The PDK used here is ASAP7 with modified .lib files: the timing, capacitance and power values were changed, while the .lef, .gds and wire RC files are unchanged. All results below are for the modified .lib, and differ from what the original PDK gives.

$ cat config.mk
export PLATFORM = asap7
export DESIGN_NAME = sal_dispatcher_rr_1to4
export DESIGN_NICKNAME = d
export VERILOG_FILES = /design/src/rtl/sal_dispatcher_rr_1to4.sv
export SDC_FILE = /design/constraint.sdc
export NUM_CORES = 1
export LEC_CHECK = 0
export ABC_AREA = 1
export BC_NLDM_LIB_FILES = /design/modified/asap7sc7p5t_AO_RVT_FF_nldm_211120.lib /design/modified/asap7sc7p5t_INVBUF_RVT_FF_nldm_220122.lib /design/modified/asap7sc7p5t_OA_RVT_FF_nldm_211120.lib /design/modified/asap7sc7p5t_SIMPLE_RVT_FF_nldm_211120.lib /design/modified/asap7sc7p5t_SEQ_RVT_FF_nldm_220123.lib
export BUFFER_PORTS_ARGS = -buffer_cell BUFx2_ASAP7_75t_R
export CAP_MARGIN = 20
export CORE_MARGIN = 1.5
export CORE_UTILIZATION = 56
export CORNER = BC
export DETAILED_ROUTE_END_ITERATION = 16
export PLACE_DENSITY = 0.87
export SKIP_CTS_REPAIR_TIMING = 1
export SLEW_MARGIN = 20
export SYNTH_ARGS = -nofsm -noshare
export SYNTH_HDL_FRONTEND = slang
export SYNTH_SLANG_ARGS = --single-unit
$ cat constraint.sdc
# times in ps, capacitances in fF
create_clock -name clk -period 159 [get_ports clk]
set_clock_uncertainty 5 [all_clocks]
set_input_delay 31.8 -clock clk [delete_from_list [all_inputs] [get_ports clk]]
set_output_delay 31.8 -clock clk [all_outputs]
set_load 2 [all_outputs]
$ cat src/rtl/sal_dispatcher_rr_1to4.sv
// Round-robin 1-to-4 dispatcher: each accepted upstream request is loaded into
// the next available lane after the previously loaded one; lanes hold one entry.
module sal_dispatcher_rr_1to4 #(
    parameter int REQ_CNT     = 4,
    parameter int REQ_CNT_LG2 = $clog2(REQ_CNT),
    parameter int DATA_WIDTH  = 64
) (
    input  logic                   clk,
    input  logic                   rst_n,
    input  logic                   req_i,
    input  logic [DATA_WIDTH-1:0]  data_i,
    output logic                   gnt_o,
    output logic [REQ_CNT-1:0]     req_arr_o,
    output logic [DATA_WIDTH-1:0]  data_arr_o [0:REQ_CNT-1],
    input  logic [REQ_CNT-1:0]     gnt_arr_i,
    output logic [REQ_CNT_LG2-1:0] last_lane_o
);

    logic [REQ_CNT-1:0]     valid_q, valid_d;
    logic [DATA_WIDTH-1:0]  data_q [0:REQ_CNT-1];
    logic [DATA_WIDTH-1:0]  data_d [0:REQ_CNT-1];
    logic [REQ_CNT_LG2-1:0] prev_q, prev_d;

    logic [REQ_CNT-1:0]     avail;
    logic [REQ_CNT_LG2-1:0] target;
    logic [REQ_CNT_LG2-1:0] idx;
    logic                   found;

    always_comb begin
        // A lane draining this cycle counts as free so it can be reloaded.
        avail  = ~valid_q | gnt_arr_i;
        gnt_o  = |avail;
        target = prev_q;
        found  = 1'b0;
        idx    = prev_q;
        for (int i = 1; i <= REQ_CNT; i++) begin
            idx = prev_q + REQ_CNT_LG2'(i);
            if (!found && avail[idx]) begin
                target = idx;
                found  = 1'b1;
            end
        end
    end

    always_comb begin
        valid_d = valid_q & ~gnt_arr_i;
        data_d  = data_q;
        prev_d  = prev_q;
        if (req_i && gnt_o) begin
            valid_d[target] = 1'b1;
            data_d[target]  = data_i;
            prev_d          = target;
        end
    end

    always_ff @(posedge clk or negedge rst_n) begin
        if (!rst_n) begin
            valid_q <= '0;
            prev_q  <= REQ_CNT_LG2'(REQ_CNT - 1);
            for (int k = 0; k < REQ_CNT; k++) begin
                data_q[k] <= '0;
            end
        end else begin
            valid_q <= valid_d;
            prev_q  <= prev_d;
            for (int k = 0; k < REQ_CNT; k++) begin
                data_q[k] <= data_d[k];
            end
        end
    end

    assign req_arr_o   = valid_q;
    assign data_arr_o  = data_q;
    assign last_lane_o = prev_q;

endmodule

$ cat asap7_excerpts/config.mk
# Some lines of asap7/config.mk
# A value set with ?= is a default, which the design's own settings replace.
export DONT_USE_CELLS          = *x1p*_ASAP7* *xp*_ASAP7*
export DONT_USE_CELLS          += SDF* ICG*
export IO_PLACER_H             ?= M4
export IO_PLACER_V             ?= M5
export MIN_ROUTING_LAYER       ?= M2
export MIN_CLK_ROUTING_LAYER   ?= M4
export MAX_ROUTING_LAYER       ?= M7
$ cat asap7_excerpts/tech.lef
# Some lines of asap7/lef/asap7_tech_1x_201209.lef
LAYER M2
  TYPE ROUTING ;
  DIRECTION HORIZONTAL ;
  WIDTH 0.018 ;
  PITCH 0.045 0.036 ;
END M2
LAYER M3
  TYPE ROUTING ;
  DIRECTION VERTICAL ;
  PITCH 0.036 ;
  WIDTH 0.018 ;
END M3
LAYER M4
  TYPE ROUTING ;
  DIRECTION HORIZONTAL ;
  PITCH 0.048 ;
  WIDTH 0.024 ;
END M4
LAYER M5
  TYPE ROUTING ;
  DIRECTION VERTICAL ;
  PITCH 0.048 ;
  WIDTH 0.024 ;
END M5
LAYER M6
  TYPE ROUTING ;
  DIRECTION HORIZONTAL ;
  PITCH 0.064 ;
  WIDTH 0.032 ;
END M6
LAYER M7
  TYPE ROUTING ;
  DIRECTION VERTICAL ;
  PITCH 0.064 ;
  WIDTH 0.032 ;
  TYPE ROUTING ;
  DIRECTION VERTICAL ;
END M7
# Some lines of asap7/lef/asap7sc7p5t_28_R_1x_220121a.lef
SITE asap7sc7p5t
  CLASS CORE ;
  SIZE 0.054 BY 0.270 ;
END asap7sc7p5t
$ cat asap7_excerpts/setRC.tcl
# Some lines of asap7/setRC.tcl
# Resistance in kohm and capacitance in fF, per um of wire. Final timing uses extracted values instead.
set_layer_rc -layer M2 -resistance 4.62311E-02 -capacitance 1.84542E-01
set_layer_rc -layer M3 -resistance 3.63251E-02 -capacitance 1.53955E-01
set_layer_rc -layer M4 -resistance 2.03083E-02 -capacitance 1.89434E-01
set_layer_rc -layer M5 -resistance 1.93005E-02 -capacitance 1.71593E-01
set_layer_rc -layer M6 -resistance 1.18619E-02 -capacitance 1.76146E-01
set_layer_rc -layer M7 -resistance 1.25311E-02 -capacitance 1.47030E-01
set_wire_rc -signal -resistance 3.23151E-02 -capacitance 1.73323E-01
set_wire_rc -clock -resistance 5.13971E-02 -capacitance 1.44549E-01
$ cat asap7_excerpts/modified/cells.lib
/* modified .lib: these are not the original PDK's values */
/* An excerpt, not the whole library; the values are the modified ones that the flow read. Cells:
   for some kinds of gate, the type with the most total area after synthesis of run 1. Some cells of
   the worst setup path after synthesis of run 1 are included. Some of that path's arcs have their
   delay table, with only the index points near the path's slews and loads. The other tables are
   samples, cut to their first index points. Units and nominal conditions, the same in each file,
   are given once. Everything else is left out. */
/* /design/modified/asap7sc7p5t_AO_RVT_FF_nldm_211120.lib (modified) */
library (asap7sc7p5t_AO_RVT_FF_nldm_211120) {
  delay_model : table_lookup;
  capacitive_load_unit (1,ff);
  leakage_power_unit : "1pW";
  time_unit : "1ps";
  voltage_unit : "1V";
  input_threshold_pct_fall : 50;
  input_threshold_pct_rise : 50;
  nom_voltage : 0.77;
  output_threshold_pct_fall : 50;
  output_threshold_pct_rise : 50;
  slew_lower_threshold_pct_fall : 10;
  slew_lower_threshold_pct_rise : 10;
  slew_upper_threshold_pct_fall : 90;
  slew_upper_threshold_pct_rise : 90;
  lu_table_template (delay_template_7x7_x1) {
    variable_1 : input_net_transition;
    variable_2 : total_output_net_capacitance;
  }
  cell (AOI21x1_ASAP7_75t_R) {
    area : 0.11664;
    leakage_power () {
      value : 174.512;
    }
    pin (Y) {
      direction : output;
      function : "(!A1 * !B) + (!A2 * !B)";
      max_capacitance : 23.04;
      timing () {
        related_pin : "A1";
        timing_sense : negative_unate;
        timing_type : combinational;
        cell_rise (delay_template_7x7_x1) {
          index_1 ("5, 10, 20");
          index_2 ("0.36, 0.72, 1.44");
          values ( \
            "5.31164, 6.23389, 7.99109", \
            "6.14843, 7.17368, 8.96132", \
            "7.29329, 8.47382, 10.5815" \
          );
        }
      }
    }
    pin (A1) {
      direction : input;
      capacitance : 0.991832;
    }
    pin (A2) {
      direction : input;
      capacitance : 0.871816;
    }
    pin (B) {
      direction : input;
      capacitance : 0.993296;
    }
  }
}
/* /design/modified/asap7sc7p5t_INVBUF_RVT_FF_nldm_220122.lib (modified) */
library (asap7sc7p5t_INVBUF_RVT_FF_nldm_211120) {
  lu_table_template (delay_template_7x7_x1) {
    variable_1 : input_net_transition;
    variable_2 : total_output_net_capacitance;
  }
  power_lut_template (power_template_7x7_x1) {
    variable_1 : input_transition_time;
    variable_2 : total_output_net_capacitance;
  }
  cell (BUFx3_ASAP7_75t_R) {
    area : 0.08748;
    leakage_power () {
      value : 242.665;
    }
    pin (Y) {
      direction : output;
      function : "A";
      max_capacitance : 92.16;
    }
    pin (A) {
      direction : input;
      capacitance : 0.547875;
    }
  }
  cell (BUFx6f_ASAP7_75t_R) {
    area : 0.1458;
    pin (Y) {
      direction : output;
      function : "A";
      max_capacitance : 184.32;
      timing () {
        related_pin : "A";
        timing_sense : positive_unate;
        timing_type : combinational;
        cell_rise (delay_template_7x7_x1) {
          index_1 ("20, 40");
          index_2 ("2.88, 5.76, 11.52");
          values ( \
            "10.0917, 11.2201, 13.1503", \
            "12.384, 13.544, 15.5226" \
          );
        }
      }
    }
    pin (A) {
      direction : input;
      capacitance : 1.0532;
    }
  }
  cell (INVx1_ASAP7_75t_R) {
    area : 0.04374;
    leakage_power () {
      value : 48.272;
    }
    pin (Y) {
      direction : output;
      function : "!A";
      max_capacitance : 46.08;
      timing () {
        related_pin : "A";
        timing_sense : negative_unate;
        timing_type : combinational;
        cell_rise (delay_template_7x7_x1) {
          index_1 ("5, 10");
          index_2 ("0.72, 1.44, 2.88");
          values ( \
            "3.86104, 5.32916, 8.20395", \
            "4.9598, 6.57931, 9.44115" \
          );
        }
      }
      internal_power () {
        related_pin : "A";
        rise_power (power_template_7x7_x1) {
          index_1 ("5, 10");
          index_2 ("0.72, 1.44, 2.88");
          values ( \
            "0.143625, 0.14792, 0.151445", \
            "0.138286, 0.140871, 0.143488" \
          );
        }
      }
    }
    pin (A) {
      direction : input;
      capacitance : 0.635856;
    }
  }
}
/* /design/modified/asap7sc7p5t_OA_RVT_FF_nldm_211120.lib (modified) */
library (asap7sc7p5t_OA_RVT_FF_nldm_211120) {
  lu_table_template (delay_template_7x7_x1) {
    variable_1 : input_net_transition;
    variable_2 : total_output_net_capacitance;
  }
  cell (OA21x2_ASAP7_75t_R) {
    area : 0.10206;
    leakage_power () {
      value : 184.693;
    }
    pin (Y) {
      direction : output;
      function : "(A1 * B) + (A2 * B)";
      max_capacitance : 92.16;
      timing () {
        related_pin : "A2";
        timing_sense : positive_unate;
        timing_type : combinational;
        cell_rise (delay_template_7x7_x1) {
          index_1 ("10, 20, 40");
          index_2 ("1.44, 2.88");
          values ( \
            "17.4222, 20.0882", \
            "20.2847, 22.9438", \
            "24.201, 26.9295" \
          );
        }
      }
    }
    pin (A1) {
      direction : input;
      capacitance : 0.643091;
    }
    pin (A2) {
      direction : input;
      capacitance : 0.67443;
    }
    pin (B) {
      direction : input;
      capacitance : 0.661774;
    }
  }
}
/* /design/modified/asap7sc7p5t_SIMPLE_RVT_FF_nldm_211120.lib (modified) */
library (asap7sc7p5t_SIMPLE_RVT_FF_nldm_250407) {
  lu_table_template (delay_template_7x7) {
    variable_1 : input_net_transition;
    variable_2 : total_output_net_capacitance;
  }
  power_lut_template (power_template_7x7) {
    variable_1 : input_transition_time;
    variable_2 : total_output_net_capacitance;
  }
  cell (AND2x2_ASAP7_75t_R) {
    area : 0.08748;
    cell_leakage_power : 240.354;
    leakage_power () {
      value : 240.354;
    }
    pin (Y) {
      direction : output;
      function : "(A * B)";
      max_capacitance : 92.16;
      timing () {
        related_pin : "A";
        timing_sense : positive_unate;
        timing_type : combinational;
        cell_rise (delay_template_7x7) {
          index_1 ("5, 10");
          index_2 ("1.44, 2.88");
          values ( \
            "14.3666, 16.8266", \
            "15.3255, 17.7832" \
          );
        }
      }
    }
    pin (A) {
      direction : input;
      capacitance : 0.52594;
    }
    pin (B) {
      direction : input;
      capacitance : 0.53662;
    }
  }
  cell (NAND2x1_ASAP7_75t_R) {
    area : 0.08748;
    cell_leakage_power : 105.883;
    leakage_power () {
      value : 105.883;
    }
    pin (Y) {
      direction : output;
      function : "(!A) + (!B)";
      max_capacitance : 46.08;
    }
    pin (A) {
      direction : input;
      capacitance : 0.949502;
    }
    pin (B) {
      direction : input;
      capacitance : 0.950884;
    }
  }
  cell (NAND2x2_ASAP7_75t_R) {
    area : 0.1458;
    pin (Y) {
      direction : output;
      function : "(!A) + (!B)";
      max_capacitance : 92.16;
      timing () {
        related_pin : "B";
        timing_sense : negative_unate;
        timing_type : combinational;
        cell_rise (delay_template_7x7) {
          index_1 ("5, 10, 20");
          index_2 ("2.88, 5.76, 11.52");
          values ( \
            "6.33187, 9.32483, 15.1258", \
            "7.53143, 10.5386, 16.3784", \
            "9.7236, 13.0635, 18.9225" \
          );
        }
      }
    }
    pin (A) {
      direction : input;
      capacitance : 1.8472;
    }
    pin (B) {
      direction : input;
      capacitance : 1.95515;
    }
  }
  cell (NOR2x1_ASAP7_75t_R) {
    area : 0.08748;
    cell_leakage_power : 74.7728;
    leakage_power () {
      value : 74.7728;
    }
    pin (Y) {
      direction : output;
      function : "(!A * !B)";
      max_capacitance : 46.08;
      internal_power () {
        related_pin : "B";
        rise_power (power_template_7x7) {
          index_1 ("5, 10, 20");
          index_2 ("0.72, 1.44, 2.88");
          values ( \
            "0.780921, 0.798968, 0.813483", \
            "0.760856, 0.775822, 0.795546", \
            "0.75731, 0.764904, 0.777483" \
          );
        }
      }
    }
    pin (A) {
      direction : input;
      capacitance : 0.926024;
    }
    pin (B) {
      direction : input;
      capacitance : 0.938561;
    }
  }
  cell (NOR2x2_ASAP7_75t_R) {
    area : 0.1458;
    pin (Y) {
      direction : output;
      function : "(!A * !B)";
      max_capacitance : 92.16;
      timing () {
        related_pin : "B";
        timing_sense : negative_unate;
        timing_type : combinational;
        cell_fall (delay_template_7x7) {
          index_1 ("5, 10, 20");
          index_2 ("2.88, 5.76, 11.52");
          values ( \
            "4.62481, 6.71556, 10.7869", \
            "5.51204, 7.62708, 11.727", \
            "6.9318, 9.44808, 13.6074" \
          );
        }
      }
    }
    pin (A) {
      direction : input;
      capacitance : 1.79206;
    }
    pin (B) {
      direction : input;
      capacitance : 1.89259;
    }
  }
  cell (TIEHIx1_ASAP7_75t_R) {
    area : 0.04374;
    cell_leakage_power : 1.86807;
    leakage_power () {
      value : 1.86807;
    }
    pin (H) {
      direction : output;
      function : "1";
    }
  }
}
/* /design/modified/asap7sc7p5t_SEQ_RVT_FF_nldm_220123.lib (modified) */
library (asap7sc7p5t_SEQ_RVT_FF_nldm_220123) {
  lu_table_template (delay_template_7x7) {
    variable_1 : input_net_transition;
    variable_2 : total_output_net_capacitance;
  }
  power_lut_template (passive_power_template_7x1) {
    variable_1 : input_transition_time;
  }
  cell (DFFASRHQNx1_ASAP7_75t_R) {
    area : 0.37908;
    leakage_power () {
      value : 514.812;
    }
    pin (QN) {
      direction : output;
      function : "IQN";
      max_capacitance : 46.08;
      timing () {
        related_pin : "CLK";
        timing_sense : non_unate;
        timing_type : rising_edge;
        cell_rise (delay_template_7x7) {
          index_1 ("5, 10");
          index_2 ("2.88, 5.76, 11.52");
          values ( \
            "35.1921, 42.5474, 55.0593", \
            "36.3534, 43.7071, 56.2471" \
          );
        }
      }
    }
    pin (CLK) {
      direction : input;
      capacitance : 0.518247;
      internal_power () {
        when : "(!D * !RESETN * !SETN * !QN)";
        rise_power (passive_power_template_7x1) {
          index_1 ("5, 10");
          values ( \
            "0.23415, 0.230762" \
          );
        }
      }
    }
    pin (D) {
      direction : input;
      capacitance : 0.642132;
    }
    pin (RESETN) {
      direction : input;
      capacitance : 0.826996;
    }
    pin (SETN) {
      direction : input;
      capacitance : 1.19939;
    }
    ff (IQN,IQNN) {
      clear : "!SETN";
      clocked_on : "CLK";
      next_state : "!D";
      preset : "!RESETN";
    }
  }
}
# results with the modified .lib
After elaboration in Yosys (flattened, before gate mapping) --
Cells that the tools add are included.
Word-level totals: register bits after elaboration 262, logic and storage cells 54, bits of input ports 71
Cells by class: reduce and logical (&&, ||, !) cells 10, muxes and demuxes 21, magnitude comparators 8, add/sub/neg operators 3, bitwise logic cells 6
Operators by type and width (number):
- bitwise mux 256 bit | 1
- demux 64 bit (select 2 bit) | 1
- two-way mux 64 bit | 1
- < comparator 2 x 3 -> 1 bit (second input constant) | 5
- binary-select mux 1 bit (select 2 bit) | 4
- two-way mux 1 bit | 8
- two-way mux 2 bit | 4
- inverter 4 bit | 2
- bitwise OR 4 bit | 2
- logical AND 1 bit | 6
- adder 2 bit (second input constant) | 2
- bitwise AND 4 bit | 1
- two-way mux 4 bit | 1
- OR reduction 4 bit | 1
- greater-or-equal comparator 3 bit (second input constant) | 1
- logical NOT 1 bit | 3
- < comparator 3 x 1 -> 1 bit (second input constant) | 1
- inverter 2 -> 3 bit | 1
- adder 2 x 1 -> 2 bit (second input constant) | 1
- demux 1 bit (select 2 bit) | 1
- greater-or-equal comparator 2 x 1 -> 1 bit (second input constant) | 1

Logic depth before layout (Yosys ltp) --
Gate-level depths: netlist of run 1.
word-level depth 20, gate-level depth with buffers 13, mapped depth without buffers 12

Least setup slack after synthesis of run 1 --
Ideal clock, no wire load.
kind register to register, start point reg valid_q[1] (netlist: req_arr_o[1]), end point reg data_q (netlist bit data_arr_o[213]), path buffers 1, clock period less this slack 146.5 ps, arrival time 130.6 ps, cell stages (with the launch flop) 11, data required time 143.0 ps, path slack 12.5 ps, cells stage by stage DFFASRHQNx1 -> NOR2x2 -> INVx1 -> OA21x2 -> NOR2x1 -> NOR2x2 -> NOR2x2 -> NAND2x2 -> BUFx6f -> NOR2x1 -> NOR2x2
On the way: cells in the longest elaborated chain, start to end 20, elaborated cells between the ends (all ways) 32, those cells by class order compare (2); mux (18); bitwise (3); reduce/logical (9)
RTL lines:
- from (decl) | line 19 | logic [REQ_CNT-1:0] valid_q, valid_d;
- from (signal assigned) | line 64 | valid_q <= valid_d;
- inverter 4 bit * | line 31 | avail = ~valid_q | gnt_arr_i;
- bitwise OR 4 bit * | line 31
- binary-select mux 1 bit (select 2 bit) | line 38 | if (!found && avail[idx]) begin
- two-way mux 1 bit (implied by the code) | line 38
- two-way mux 1 bit | line 38
- logical NOT 1 bit | line 38
- logical AND 1 bit | line 38
- two-way mux 1 bit | line 38
- [... 4 more ...]
- logical AND 1 bit | line 38
- two-way mux 2 bit | line 38
- inverter 2 -> 3 bit (implied by the code) | line 51 | data_d[target] = data_i;
- greater-or-equal comparator 3 bit (implied by the code) / < comparator 3 x 1 -> 1 bit (equally long branches) | line 51
- logical AND 1 bit (implied by the code) | line 51
- two-way mux 64 bit (implied by the code) | line 51
- demux 64 bit (select 2 bit) | line 51
- bitwise mux 256 bit | line 51
- to (signal, indexed assignment) | line 67 | data_q[k] <= data_d[k];
- to (decl) | line 20 | logic [DATA_WIDTH-1:0] data_q [0:REQ_CNT-1];
Every way passes the cells marked *; elsewhere a longest branch is shown, timed or not. The select of a mux whose other input is x is not followed. A chain may end at the register's enable or synchronous reset.

Worst setup path after layout of run 1 --
start point reg prev_q[0] (netlist: last_lane_o[0]), end point reg data_q (netlist bit data_arr_o[164])
On the way: cells in the longest elaborated chain, start to end 19, elaborated cells between the ends (all ways) 31, those cells by class add/sub (3); order compare (2); mux (18); bitwise (1); reduce/logical (7)
RTL lines:
- from (decl) | line 22 | logic [REQ_CNT_LG2-1:0] prev_q, prev_d;
- from (signal assigned) | line 59 | prev_q <= REQ_CNT_LG2'(REQ_CNT - 1);
- from (signal assigned) | line 65 | prev_q <= prev_d;
- adder 2 x 1 -> 2 bit | line 37 | idx = prev_q + REQ_CNT_LG2'(i);
- binary-select mux 1 bit (select 2 bit) | line 38
- two-way mux 1 bit (implied by the code) | line 38
- two-way mux 1 bit | line 38
- logical NOT 1 bit | line 38
- logical AND 1 bit | line 38
- two-way mux 1 bit | line 38
- logical NOT 1 bit | line 38
- [... 3 more ...]
- logical AND 1 bit | line 38
- two-way mux 2 bit * | line 38
- inverter 2 -> 3 bit (implied by the code) * | line 51
- greater-or-equal comparator 3 bit (implied by the code) / < comparator 3 x 1 -> 1 bit (equally long branches) | line 51
- logical AND 1 bit (implied by the code) | line 51
- two-way mux 64 bit (implied by the code) | line 51
- demux 64 bit (select 2 bit) * | line 51
- bitwise mux 256 bit * | line 51
Marked as above.

Use of the excerpt's cells after synthesis of run 1 --
Instances and area:
- DFFASRHQNx1 | number 262, total area 99.319 sq um
- NOR2x1 | number 703, total area 61.498 sq um
- INVx1 | number 270, total area 11.810 sq um
- AOI21x1 | number 66, total area 7.698 sq um
- NOR2x2 | number 27, total area 3.937 sq um
- BUFx3 | number 28, total area 2.449 sq um
- BUFx6f | number 16, total area 2.333 sq um
- NAND2x1 | number 5, total area 0.437 sq um
- NAND2x2 | number 2, total area 0.292 sq um
- AND2x2 | number 2, total area 0.175 sq um
- OA21x2 | number 1, total area 0.102 sq um
- TIEHIx1 | number 1, total area 0.044 sq um
- types not in the excerpt (9) | number 33, total area 4.593 sq um
- total | number 1416, total area 194.687 sq um

Slew, load and delay along the worst setup path after synthesis of run 1 --
Ideal clock, no wire load.
Launch: kind register to register, clock arrival at the launching flip-flop 0.0 ps
Arc by arc:
- DFFASRHQNx1 | arc CLK -> QN, transitions rise -> rise, input transition 0.0 ps, load capacitance 3.51 fF, arc delay 35.7 ps, output arrival 35.7 ps
- NOR2x2 | arc A -> Y, transitions rise -> fall, input transition 23.6 ps, load capacitance 3.46 fF, arc delay 8.7 ps, output arrival 44.4 ps
- INVx1 | arc A -> Y, transitions fall -> rise, input transition 9.9 ps, load capacitance 2.73 fF, arc delay 9.1 ps, output arrival 53.5 ps
- OA21x2 | arc A2 -> Y, transitions rise -> rise, input transition 13.8 ps, load capacitance 0.89 fF, arc delay 17.5 ps, output arrival 71.0 ps
- NOR2x1 | arc A -> Y, transitions rise -> fall, input transition 7.6 ps, load capacitance 1.89 fF, arc delay 6.4 ps, output arrival 77.3 ps
- NOR2x2 | arc B -> Y, transitions fall -> rise, input transition 8.3 ps, load capacitance 8.29 fF, arc delay 9.7 ps, output arrival 87.1 ps
- NOR2x2 | arc B -> Y, transitions rise -> fall, input transition 16.6 ps, load capacitance 2.95 fF, arc delay 6.5 ps, output arrival 93.6 ps
- NAND2x2 | arc B -> Y, transitions fall -> rise, input transition 8.2 ps, load capacitance 10.07 fF, arc delay 14.5 ps, output arrival 108.0 ps
- BUFx6f | arc A -> Y, transitions rise -> rise, input transition 26.8 ps, load capacitance 9.39 fF, arc delay 13.2 ps, output arrival 121.3 ps
- NOR2x1 | arc B -> Y, transitions rise -> fall, input transition 8.7 ps, load capacitance 1.89 fF, arc delay 5.9 ps, output arrival 127.1 ps
- NOR2x2 | arc B -> Y, transitions fall -> rise, input transition 7.7 ps, load capacitance 0.64 fF, arc delay 3.4 ps, output arrival 130.6 ps
End of the path: arrival time 130.6 ps, data required time 143.0 ps, path slack 12.5 ps

# results with the modified .lib
==> impl_metrics.env, run 1 <==
export IMPL_critPathRequiredTime_ps=185
export IMPL_cp_slowest_cell="DFFASRHQNx1"
export IMPL_grtUsageTotal_pct=12.2
export IMPL_ys_flop_type="DFFASRHQNx1"
export IMPL_critPathTopFamily="simple AND/OR/NAND/NOR gates"
export IMPL_grt_pass1_vias=13100
export IMPL_ys_top_cells_by_count="NOR2x1 (703), INVx1 (270), DFFASRHQNx1 (262)"
export IMPL_grt_util_m4_pct=4.57
export IMPL_holdPathStages=4
export IMPL_rsz0062_at_grt="true"
export IMPL_dp_slack_ps=-2.74
export IMPL_power_per_cell_area_nw_per_um2=58000
export IMPL_hpwlAfterDp_mm=3.68
export IMPL_dieWidth_um=21.6
export IMPL_coreArea_um2=342
export IMPL_drive_above_1_share_pct=32.0
export IMPL_vdd_drop_max_uv=16400
export IMPL_setup_ws_ps=-1.46
export IMPL_hold_class="primary input to flop"
export IMPL_antenna_violating_nets_post_route=0
export IMPL_clkSlewWorstSetupHoldPaths_ps=8
export IMPL_drc=0
export IMPL_ys_ff_latch=262
export IMPL_cp_start_kind="flop"
export IMPL_synth_avg_cell_area_um2=0.137
export IMPL_grt_start_max_net_pins=39
export IMPL_cts_max_path_buffers=3
export IMPL_avgRoutedWirePerCell_um=2.18
export IMPL_via_per_inst=6.30
export IMPL_dp_cells=2162
export IMPL_die_h_um=21.6
export IMPL_violations="setup timing"
export IMPL_min_from="data_i[38]"
export IMPL_async_flop_share_pct=100
export IMPL_p_comb_share_pct=62.7
export IMPL_grt_pass1_wl_mm=7.23
export IMPL_crit_cells=11
export IMPL_dr_first_iter_drc_count=268
export IMPL_syn_to_final_growth_pct=34.8
export IMPL_fin_area_um2=262
export IMPL_synth_xor_area_share_pct=0
export IMPL_synth_compound_area_share_pct=4.05
export IMPL_synth_simple_area_share_pct=34.8
export IMPL_wirelength_mm=5.26
export IMPL_yosysUniqueCellTypes=21
export IMPL_cp_num_buf_inv=3
export IMPL_hold_path_end="data_arr_o[166]"
export IMPL_power_frac_clock_pct=13.8
export IMPL_synthTopCellsByArea="DFFASRHQNx1 (51%), NOR2x1 (32%), INVx1 (6.1%)"
export IMPL_initial_core_util_pct=56.9
export IMPL_post_route_period_util_pct=101
export IMPL_outcome="finished with violations"
export IMPL_cts_tree="built"
export IMPL_hold_viol=0
export IMPL_crit_path_end_kind="flop"
export IMPL_place_area_um2=236
export IMPL_synthCells=1416
export IMPL_power_total_mw=15.2
export IMPL_regToRegEndpoint="data_arr_o[164]"
export IMPL_synth_top_area_share_pct=51.0
export IMPL_finalCriticalPeriod_ps=160
export IMPL_clock_sinks=262
export IMPL_design_die_area_um2=469
export IMPL_clockRootBuffer="BUFx4"
export IMPL_tns_ps=-5.22
export IMPL_cp_cell_sequence="INVx4 -> NOR2x2 -> NOR3x1 -> NOR2x1 -> NOR2x1 -> NOR2x1 -> NOR2x2 -> BUFx3 -> BUFx10 -> AOI21x1 -> NOR2x1"
export IMPL_hold_slack_ps=1.45
export IMPL_gp_congestion=0.580
export IMPL_cts_htree_levels=2
export IMPL_power_switching_mw=6.72
export IMPL_yosysMostFrequentCell="NOR2x1"
export IMPL_nets=2323
export IMPL_use_m2_pct=26.1
export IMPL_final_util_pct=76.7
export IMPL_cts_buffers=38
export IMPL_worstMarginPinSlew_ps=81.4
export IMPL_seq_power_share_pct=23.4
export IMPL_crit_arrival_ps=186
export IMPL_overflow=0
export IMPL_yosys_warnings=1
export IMPL_synth_comb_area_leader="simple AND/OR/NAND/NOR gates"
export IMPL_syn_area_um2=195
export IMPL_antennaDiodeCount=0
export IMPL_yosys_area_share_adder_pct=0
export IMPL_power_internal_mw=8.50
export IMPL_busiest_layer="M2"
export IMPL_leakagePower_nw=258
export IMPL_use_m3_pct=25.3
export IMPL_r2r_start="last_lane_o[0]"
export IMPL_worstSkewPairLatency_ps=43
export IMPL_worstPathMaxFanout=31
export IMPL_path_class="flop to flop"
export IMPL_swShare_pct=44.1
export IMPL_setup_viol=12
export IMPL_drtPass1Iterations=4
export IMPL_rows=68
export IMPL_drv_slew=0
export IMPL_r2r_slack_ps=-1
export IMPL_final_cells=2411
export IMPL_port_buffers=333
export IMPL_vias=15200
export IMPL_fmax_mhz=6230
export IMPL_seq_area_frac_synth_pct=51.0
export IMPL_r2r_cells=11
export IMPL_slew_headroom_pct=74.6
export IMPL_cap_violations=0
export IMPL_crit_top_cell="NOR2x1"
export IMPL_cpPeakStageDelay_ps=42
export IMPL_io_pins=334
export IMPL_synth_area_leader_cell="DFFASRHQNx1"
-- placed cells by master, fill, tap and decap left out, drive strengths merged --
master     count
TIEHI        262
OA21           1
NOR3           8
DFFASRHQN    262
AO21           1
INV          279
NAND2          7
AND2           2
NOR2         730
AOI21         66
BUF          657
-- routing by layer --
layer,vias to the layer above,wire length [um]
M7,-,0
M6,0,0
M5,2,286
M4,274,796
M3,1428,2690
M2,8069,1490
M1,5414,-
-- area by class of cell --
cell class / instances / area (um2)
Multi-Input combinational cell: 815 / 77.1
Sequential cell: 262 / 99.3
Inverter: 276 / 12.4
Tap cell: 136 / 3.97
Clock inverter: 3 / 0.219
Clock buffer: 60 / 8.65
Tie cell: 262 / 11.5
Fill cell: 1449 / 79.6
Timing Repair Buffer: 597 / 49.4
-- logic make-up after synthesis --
logic type,count (synthesis)
and+or+nand+nor,747
DFF,262
AOI/OAI and AO/OA,68
buffers and inverters,338
other,1
-- sequential cells by signal (all words and copies together) (netlist names) --
signal and count:
data_arr_o 256, req_arr_o 4, last_lane_o 2
-- worst register-to-register path, stage by stage, from the launching register on --
cell and delay [ps]:
DFFASRHQNx1 42, INVx4 9, NOR2x2 7, NOR3x1 7, NOR2x1 4, NOR2x1 4
NOR2x1 6, NOR2x2 11, BUFx3 11, BUFx10 13, AOI21x1 24, NOR2x1 5
-- power by group through the flow --
| stage | clock, mW | combinational, mW | sequential [mW] |
|---|---|---|---|
| after floorplan | 0 | 6.75 | 3.53 |
| after global placement | 0 | 8.83 | 3.56 |
| after detailed placement | 0 | 8.95 | 3.58 |
| after CTS | 2.09 | 8.99 | 3.56 |
| after global routing | 2.18 | 9.97 | 3.61 |
| final | 2.10 | 9.55 | 3.57 |
-- worst max-delay path by stage --
stage,slack (ps),start,endpoint
detailed placement,-3,gnt_arr_i[1],data_arr_o[37]
floorplan,12,req_arr_o[1],data_arr_o[213]
global route,-6,last_lane_o[0],data_arr_o[90]
global placement,-0.2,gnt_arr_i[1],data_arr_o[51]
finish,-1,last_lane_o[0],data_arr_o[164]
CTS,-2,req_arr_o[3],gnt_o
Power figures use the tool's default switching activity.
==> inputs of run 2 (changes only) <==
--- a/config.mk
+++ b/config.mk
@@ -5,15 +5,14 @@
 export SDC_FILE = /design/constraint.sdc
 export NUM_CORES = 1
 export LEC_CHECK = 0
-export ABC_AREA = 1
 export BC_NLDM_LIB_FILES = /design/modified/asap7sc7p5t_AO_RVT_FF_nldm_211120.lib /design/modified/asap7sc7p5t_INVBUF_RVT_FF_nldm_220122.lib /design/modified/asap7sc7p5t_OA_RVT_FF_nldm_211120.lib /design/modified/asap7sc7p5t_SIMPLE_RVT_FF_nldm_211120.lib /design/modified/asap7sc7p5t_SEQ_RVT_FF_nldm_220123.lib
 export BUFFER_PORTS_ARGS = -buffer_cell BUFx2_ASAP7_75t_R
 export CAP_MARGIN = 20
 export CORE_MARGIN = 1.5
-export CORE_UTILIZATION = 56
+export CORE_UTILIZATION = 54
 export CORNER = BC
 export DETAILED_ROUTE_END_ITERATION = 16
-export PLACE_DENSITY = 0.87
+export PLACE_DENSITY = 0.86
 export SKIP_CTS_REPAIR_TIMING = 1
 export SLEW_MARGIN = 20
 export SYNTH_ARGS = -nofsm -noshare
# results with the modified .lib
==> impl_metrics.env, run 2 <==
export IMPL_cp_start_kind="flop"
export IMPL_overflow=0
export IMPL_outcome="finished with violations"
export IMPL_hpwlAfterDp_mm=3.63
export IMPL_dr_first_iter_drc_count=467
export IMPL_synthCells=1155
export IMPL_grtUsageTotal_pct=13.0
export IMPL_setup_ws_ps=-27.1
export IMPL_avgRoutedWirePerCell_um=2.52
export IMPL_vias=14700
export IMPL_seq_area_frac_synth_pct=59.1
export IMPL_fmax_mhz=5370
export IMPL_dieWidth_um=20.6
export IMPL_cap_violations=0
export IMPL_drv_slew=0
export IMPL_final_cell_mix="BUFx2 (337), INVx1 (262), DFFASRHQNx1 (262), TIEHIx1 (262), OA21x2 (134)"
export IMPL_port_buffers=333
export IMPL_synthTopCellsByArea="DFFASRHQNx1 (59%), OA21x2 (8.1%), AO21x1 (6.8%)"
export IMPL_cts_tree="built"
export IMPL_async_flop_share_pct=100
export IMPL_rsz0062_at_grt="true"
export IMPL_rows=64
export IMPL_power_per_cell_area_nw_per_um2=62100
export IMPL_synth_area_leader_cell="DFFASRHQNx1"
export IMPL_drtPass1Iterations=4
export IMPL_grt_start_max_net_pins=38
export IMPL_largest_register_ffs=256
export IMPL_worstSkewPairLatency_ps=42
export IMPL_hold_class="primary input to asynchronous set/reset pin"
export IMPL_antenna_violating_nets_post_route=0
export IMPL_yosys_warnings=1
export IMPL_gp_congestion=0.591
export IMPL_cts_max_path_buffers=3
export IMPL_via_per_inst=7.23
export IMPL_wirelength_mm=5.12
export IMPL_yosysUniqueCellTypes=21
export IMPL_nets=1958
export IMPL_fin_area_um2=235
export IMPL_ys_ff_latch=262
export IMPL_violations="setup timing"
export IMPL_grt_pass1_vias=12800
export IMPL_leakagePower_nw=264
export IMPL_cts_htree_levels=2
export IMPL_clkSlewWorstSetupHoldPaths_ps=7
export IMPL_io_pins=334
export IMPL_worstPathMaxFanout=5
export IMPL_setup_viol=262
export IMPL_syn_area_um2=168
export IMPL_design_die_area_um2=426
export IMPL_initial_core_util_pct=55.3
export IMPL_syn_to_final_growth_pct=40.0
export IMPL_ys_flop_type="DFFASRHQNx1"
export IMPL_drive_above_1_share_pct=38.0
export IMPL_ys_top_cells_by_count="DFFASRHQNx1 (262), INVx1 (262), OA21x2 (134)"
export IMPL_drc=0
export IMPL_cts_buffers=37
export IMPL_synth_avg_cell_area_um2=0.146
export IMPL_hold_viol=0
export IMPL_slew_headroom_pct=79.2
export IMPL_crit_arrival_ps=211
export IMPL_finalCriticalPeriod_ps=186
export IMPL_grt_pass1_wl_mm=7.19
export IMPL_clockRootBuffer="BUFx4"
export IMPL_post_route_period_util_pct=117
export IMPL_coreArea_um2=304
export IMPL_synth_top_area_share_pct=59.1
export IMPL_critPathRequiredTime_ps=184
export IMPL_clock_sinks=262
export IMPL_crit_path_end_kind="flop"
export IMPL_antennaDiodeCount=0
export IMPL_final_common_cell="BUFx2"
export IMPL_vdd_drop_max_uv=14100
export IMPL_die_h_um=20.6
export IMPL_worstMarginPinSlew_ps=66.7
export IMPL_final_util_pct=77.4
export IMPL_path_class="flop to flop"
export IMPL_place_area_um2=216
run 2: cell count changes after synthesis, moves of 6 or more:
cell and change:
AO21x1 +130, BUFx2 +49, NOR3x1 -7, NOR2x2 -27, NOR2x1 -698, INVx1 -8, BUFx6f -9, OR2x2 +6
OA21x2 +133, AOI21x1 -65, BUFx3 -10, AND3x1 +126, OR3x1 +129
run 2: cells by family after synthesis:
family                 count (synthesis)  synth area share (%)
AO/OA/AOI/OAI                        273                  15.6
flip-flops                           262                  59.1
AND/OR/NAND/NOR                      273                  14.3
other                                  1                0.0260
buffers and inverters                346                  11.1
run 2: layer usage:
layer | share of wire, % | vias up | wire (um) | global-route usage, %
M7 | 0 | - | 0 | 0
M4 | 20 | 266 | 1020 | 5.65
M6 | 0.059 | 0 | 3 | 0
M5 | 5.1 | 2 | 261 | 4.10
M2 | 27 | 7733 | 1400 | 28.7
M3 | 48 | 1811 | 2440 | 25.8
M1 | - | 4874 | - | -
run 2: through the flow:
stage / setup TNS [ps] / hold WS [ps] / power (mW) / instances / worst slack [ps]
after floorplan: -2198 / 7.20 / 8.89 / 1416 / -11.3
after global placement: -4368 / 29.1 / 11.2 / 1923 / -20.3
after detailed placement: -4942 / 28.9 / 11.4 / 1923 / -25.2
after CTS: -5223 / -9.84 / 13.4 / 1979 / -25.7
after global routing: -6266 / 0.744 / 15.0 / 2032 / -29.3
final: -5822 / 2.76 / 14.6 / 2032 / -27.1
run 2: final timing paths:
path,end,cells after the start,slack [ps],start
max,data_arr_o[121],9,-27,last_lane_o[0]
min,data_arr_o[199],3,3,rst_n
max reg2reg,data_arr_o[121],9,-27,last_lane_o[0]
min reg2reg,data_arr_o[95],2,31,data_arr_o[95]
max in group asynchronous,data_arr_o[38],4,94,rst_n
min in group clk,data_arr_o[239],2,4,data_i[47]
run 2: area by class of cell:
cell class              instances  area, um2
flip-flops and latches        262       99.3
multi-input cells             546       50.6
fillers                      1240       68.8
clock buffers                  56       8.35
repair buffers                516       50.5
tie cells                     262       11.5
inverters                     262       11.5
well taps                     128       3.73
run 2: critical path, stage by stage, from the launching register on:
cell	delay, ps
DFFASRHQNx1	36
BUFx6f	10
OAI21x1	8
OA211x2	31
OA211x2	31
NAND2x2	12
BUFx6f	10
BUFx6f	8
BUFx6f	7
AO21x1	12
run 2: report_power, final:
group          total (mW)  switching, mW  internal (mW)
combinational        9.20           4.51           4.69
clock                2.03          0.872           1.16
sequential           3.40          0.361           3.04
total                14.6           5.74           8.89
==> inputs of run 3 (changes only) <==
--- a/config.mk
+++ b/config.mk
@@ -9,10 +9,10 @@
 export BUFFER_PORTS_ARGS = -buffer_cell BUFx2_ASAP7_75t_R
 export CAP_MARGIN = 20
 export CORE_MARGIN = 1.5
-export CORE_UTILIZATION = 54
+export CORE_UTILIZATION = 47
 export CORNER = BC
 export DETAILED_ROUTE_END_ITERATION = 16
-export PLACE_DENSITY = 0.86
+export PLACE_DENSITY = 0.77
 export SKIP_CTS_REPAIR_TIMING = 1
 export SLEW_MARGIN = 20
 export SYNTH_ARGS = -nofsm -noshare
# results with the modified .lib
==> impl_metrics.env, run 3 (synthesized netlist as in run 2, its figures left out) <==
export IMPL_crit_arrival_ps=210
export IMPL_grt_start_max_net_pins=31
export IMPL_gp_congestion=0.587
export IMPL_rsz0062_at_grt="true"
export IMPL_critPathRequiredTime_ps=186
export IMPL_final_common_cell="BUFx2"
export IMPL_grt_util_m4_pct=4.33
export IMPL_slew_headroom_pct=80.7
export IMPL_hold_viol=0
export IMPL_design_die_area_um2=480
export IMPL_largest_register_ffs=256
export IMPL_vias=14300
export IMPL_busiest_layer="M2"
export IMPL_worstSkewPairLatency_ps=44
export IMPL_power_total_mw=14.2
export IMPL_rows=69
export IMPL_worstPathMaxFanout=14
export IMPL_finalCriticalPeriod_ps=183
export IMPL_final_cell_mix="BUFx2 (338), DFFASRHQNx1 (262), TIEHIx1 (262), INVx1 (261), OA21x2 (134)"
export IMPL_fmax_mhz=5450
export IMPL_cap_violations=0
export IMPL_cts_tree="built"
export IMPL_worstMarginPinSlew_ps=61.7
export IMPL_drive_above_1_share_pct=37.8
export IMPL_wirelength_mm=5.06
export IMPL_clockRootBuffer="BUFx4"
export IMPL_overflow=0
export IMPL_cts_max_path_buffers=3
export IMPL_use_m2_pct=27.1
export IMPL_drc=0
export IMPL_fill_cells=1763
export IMPL_cts_htree_levels=2
export IMPL_cts_buffers=38
export IMPL_antennaDiodeCount=0
export IMPL_hold_class="primary input to flop"
export IMPL_grtUsageTotal_pct=11.7
export IMPL_use_m3_pct=23.4
export IMPL_initial_core_util_pct=47.8
export IMPL_path_class="flop to flop"
export IMPL_tns_ps=-4642
export IMPL_crit_path_end_kind="flop"
export IMPL_dieWidth_um=21.9
export IMPL_grt_pass1_vias=12500
export IMPL_clkSlewWorstSetupHoldPaths_ps=7
export IMPL_drv_slew=0
export IMPL_violations="setup timing"
export IMPL_die_h_um=21.9
export IMPL_power_per_cell_area_nw_per_um2=61000
export IMPL_final_util_pct=66.1
export IMPL_syn_to_final_growth_pct=38.4
export IMPL_io_pins=334
export IMPL_via_per_inst=7.01
export IMPL_grt_pass1_wl_mm=7.20
export IMPL_vdd_drop_max_uv=14100
export IMPL_coreArea_um2=352
export IMPL_leakagePower_nw=255
export IMPL_clock_sinks=262
export IMPL_port_buffers=333
export IMPL_post_route_period_util_pct=115
export IMPL_hpwlAfterDp_mm=3.63
export IMPL_outcome="finished with violations"
export IMPL_setup_ws_ps=-24.3
export IMPL_nets=1941
export IMPL_drtPass1Iterations=4
export IMPL_cp_start_kind="flop"
export IMPL_antenna_violating_nets_post_route=0
export IMPL_setup_viol=262
export IMPL_avgRoutedWirePerCell_um=2.49
export IMPL_dr_first_iter_drc_count=274
## run 3: changes by cell type in the layout (fill, tap and decap cells not counted), sizes merged
cell,change
INV,+1
BUF,-8
## run 3: worst max-delay path: stages, from the launching register on
cell and delay, ps:
DFFASRHQNx1 33, OA211x2 30, AO221x1 24, BUFx3 11, NAND2x2 9, BUFx3 10, BUFx12f 7, AND3x1 21
AO21x1 10
## run 3: report_power, final
part           internal (mW)  switching (mW)  leakage [nW]
Combinational           4.29            4.34           157
Clock                   1.27           0.908          14.6
Sequential              3.04           0.354          83.4
## run 3: stage by stage
stage / hold WS [ps] / area [um2] / instances / setup WS (ps)
after CTS: -15.2 / 224 / 1990 / -20.9
after global routing: 0.998 / 233 / 2035 / -27.5
after floorplan: 7.20 / 182 / 1416 / -11.3
final: 4.10 / 233 / 2035 / -24.3
after detailed placement: 31.1 / 215 / 1923 / -22.8
after global placement: 31.2 / 215 / 1923 / -21.3
## run 3: layout make-up
class / instances / area [um2] / share of cell area, %
clock buffers: 66 / 9.29 / 3.99
multi-input cells: 546 / 50.6 / 21.7
flip-flops and latches: 262 / 99.3 / 42.7
well taps: 138 / 4.02 / 1.73
repair buffers: 498 / 46.5 / 20.0
tie cells: 262 / 11.5 / 4.92
inverters: 262 / 11.5 / 4.93
clock inverters: 1 / 0.0875 / 0.0376
## run 3: layer usage
layer	part of all wire [%]	wire (um)
M7	0	0
M6	0	0
M5	3.7	189
M4	16	830
M3	48	2450
M2	32	1600
## run 3: worst paths after layout
kind | startpoint | slack, ps | end | cells after the start
max | last_lane_o[0] | -24 | data_arr_o[102] | 8
min | data_i[55] | 4 | data_arr_o[119] | 3
max reg2reg | last_lane_o[0] | -24 | data_arr_o[102] | 8
min reg2reg | data_arr_o[103] | 30 | data_arr_o[103] | 2
max in group asynchronous | rst_n | 100 | data_arr_o[91] | 5
min in group asynchronous | rst_n | 10 | last_lane_o[1] | 4
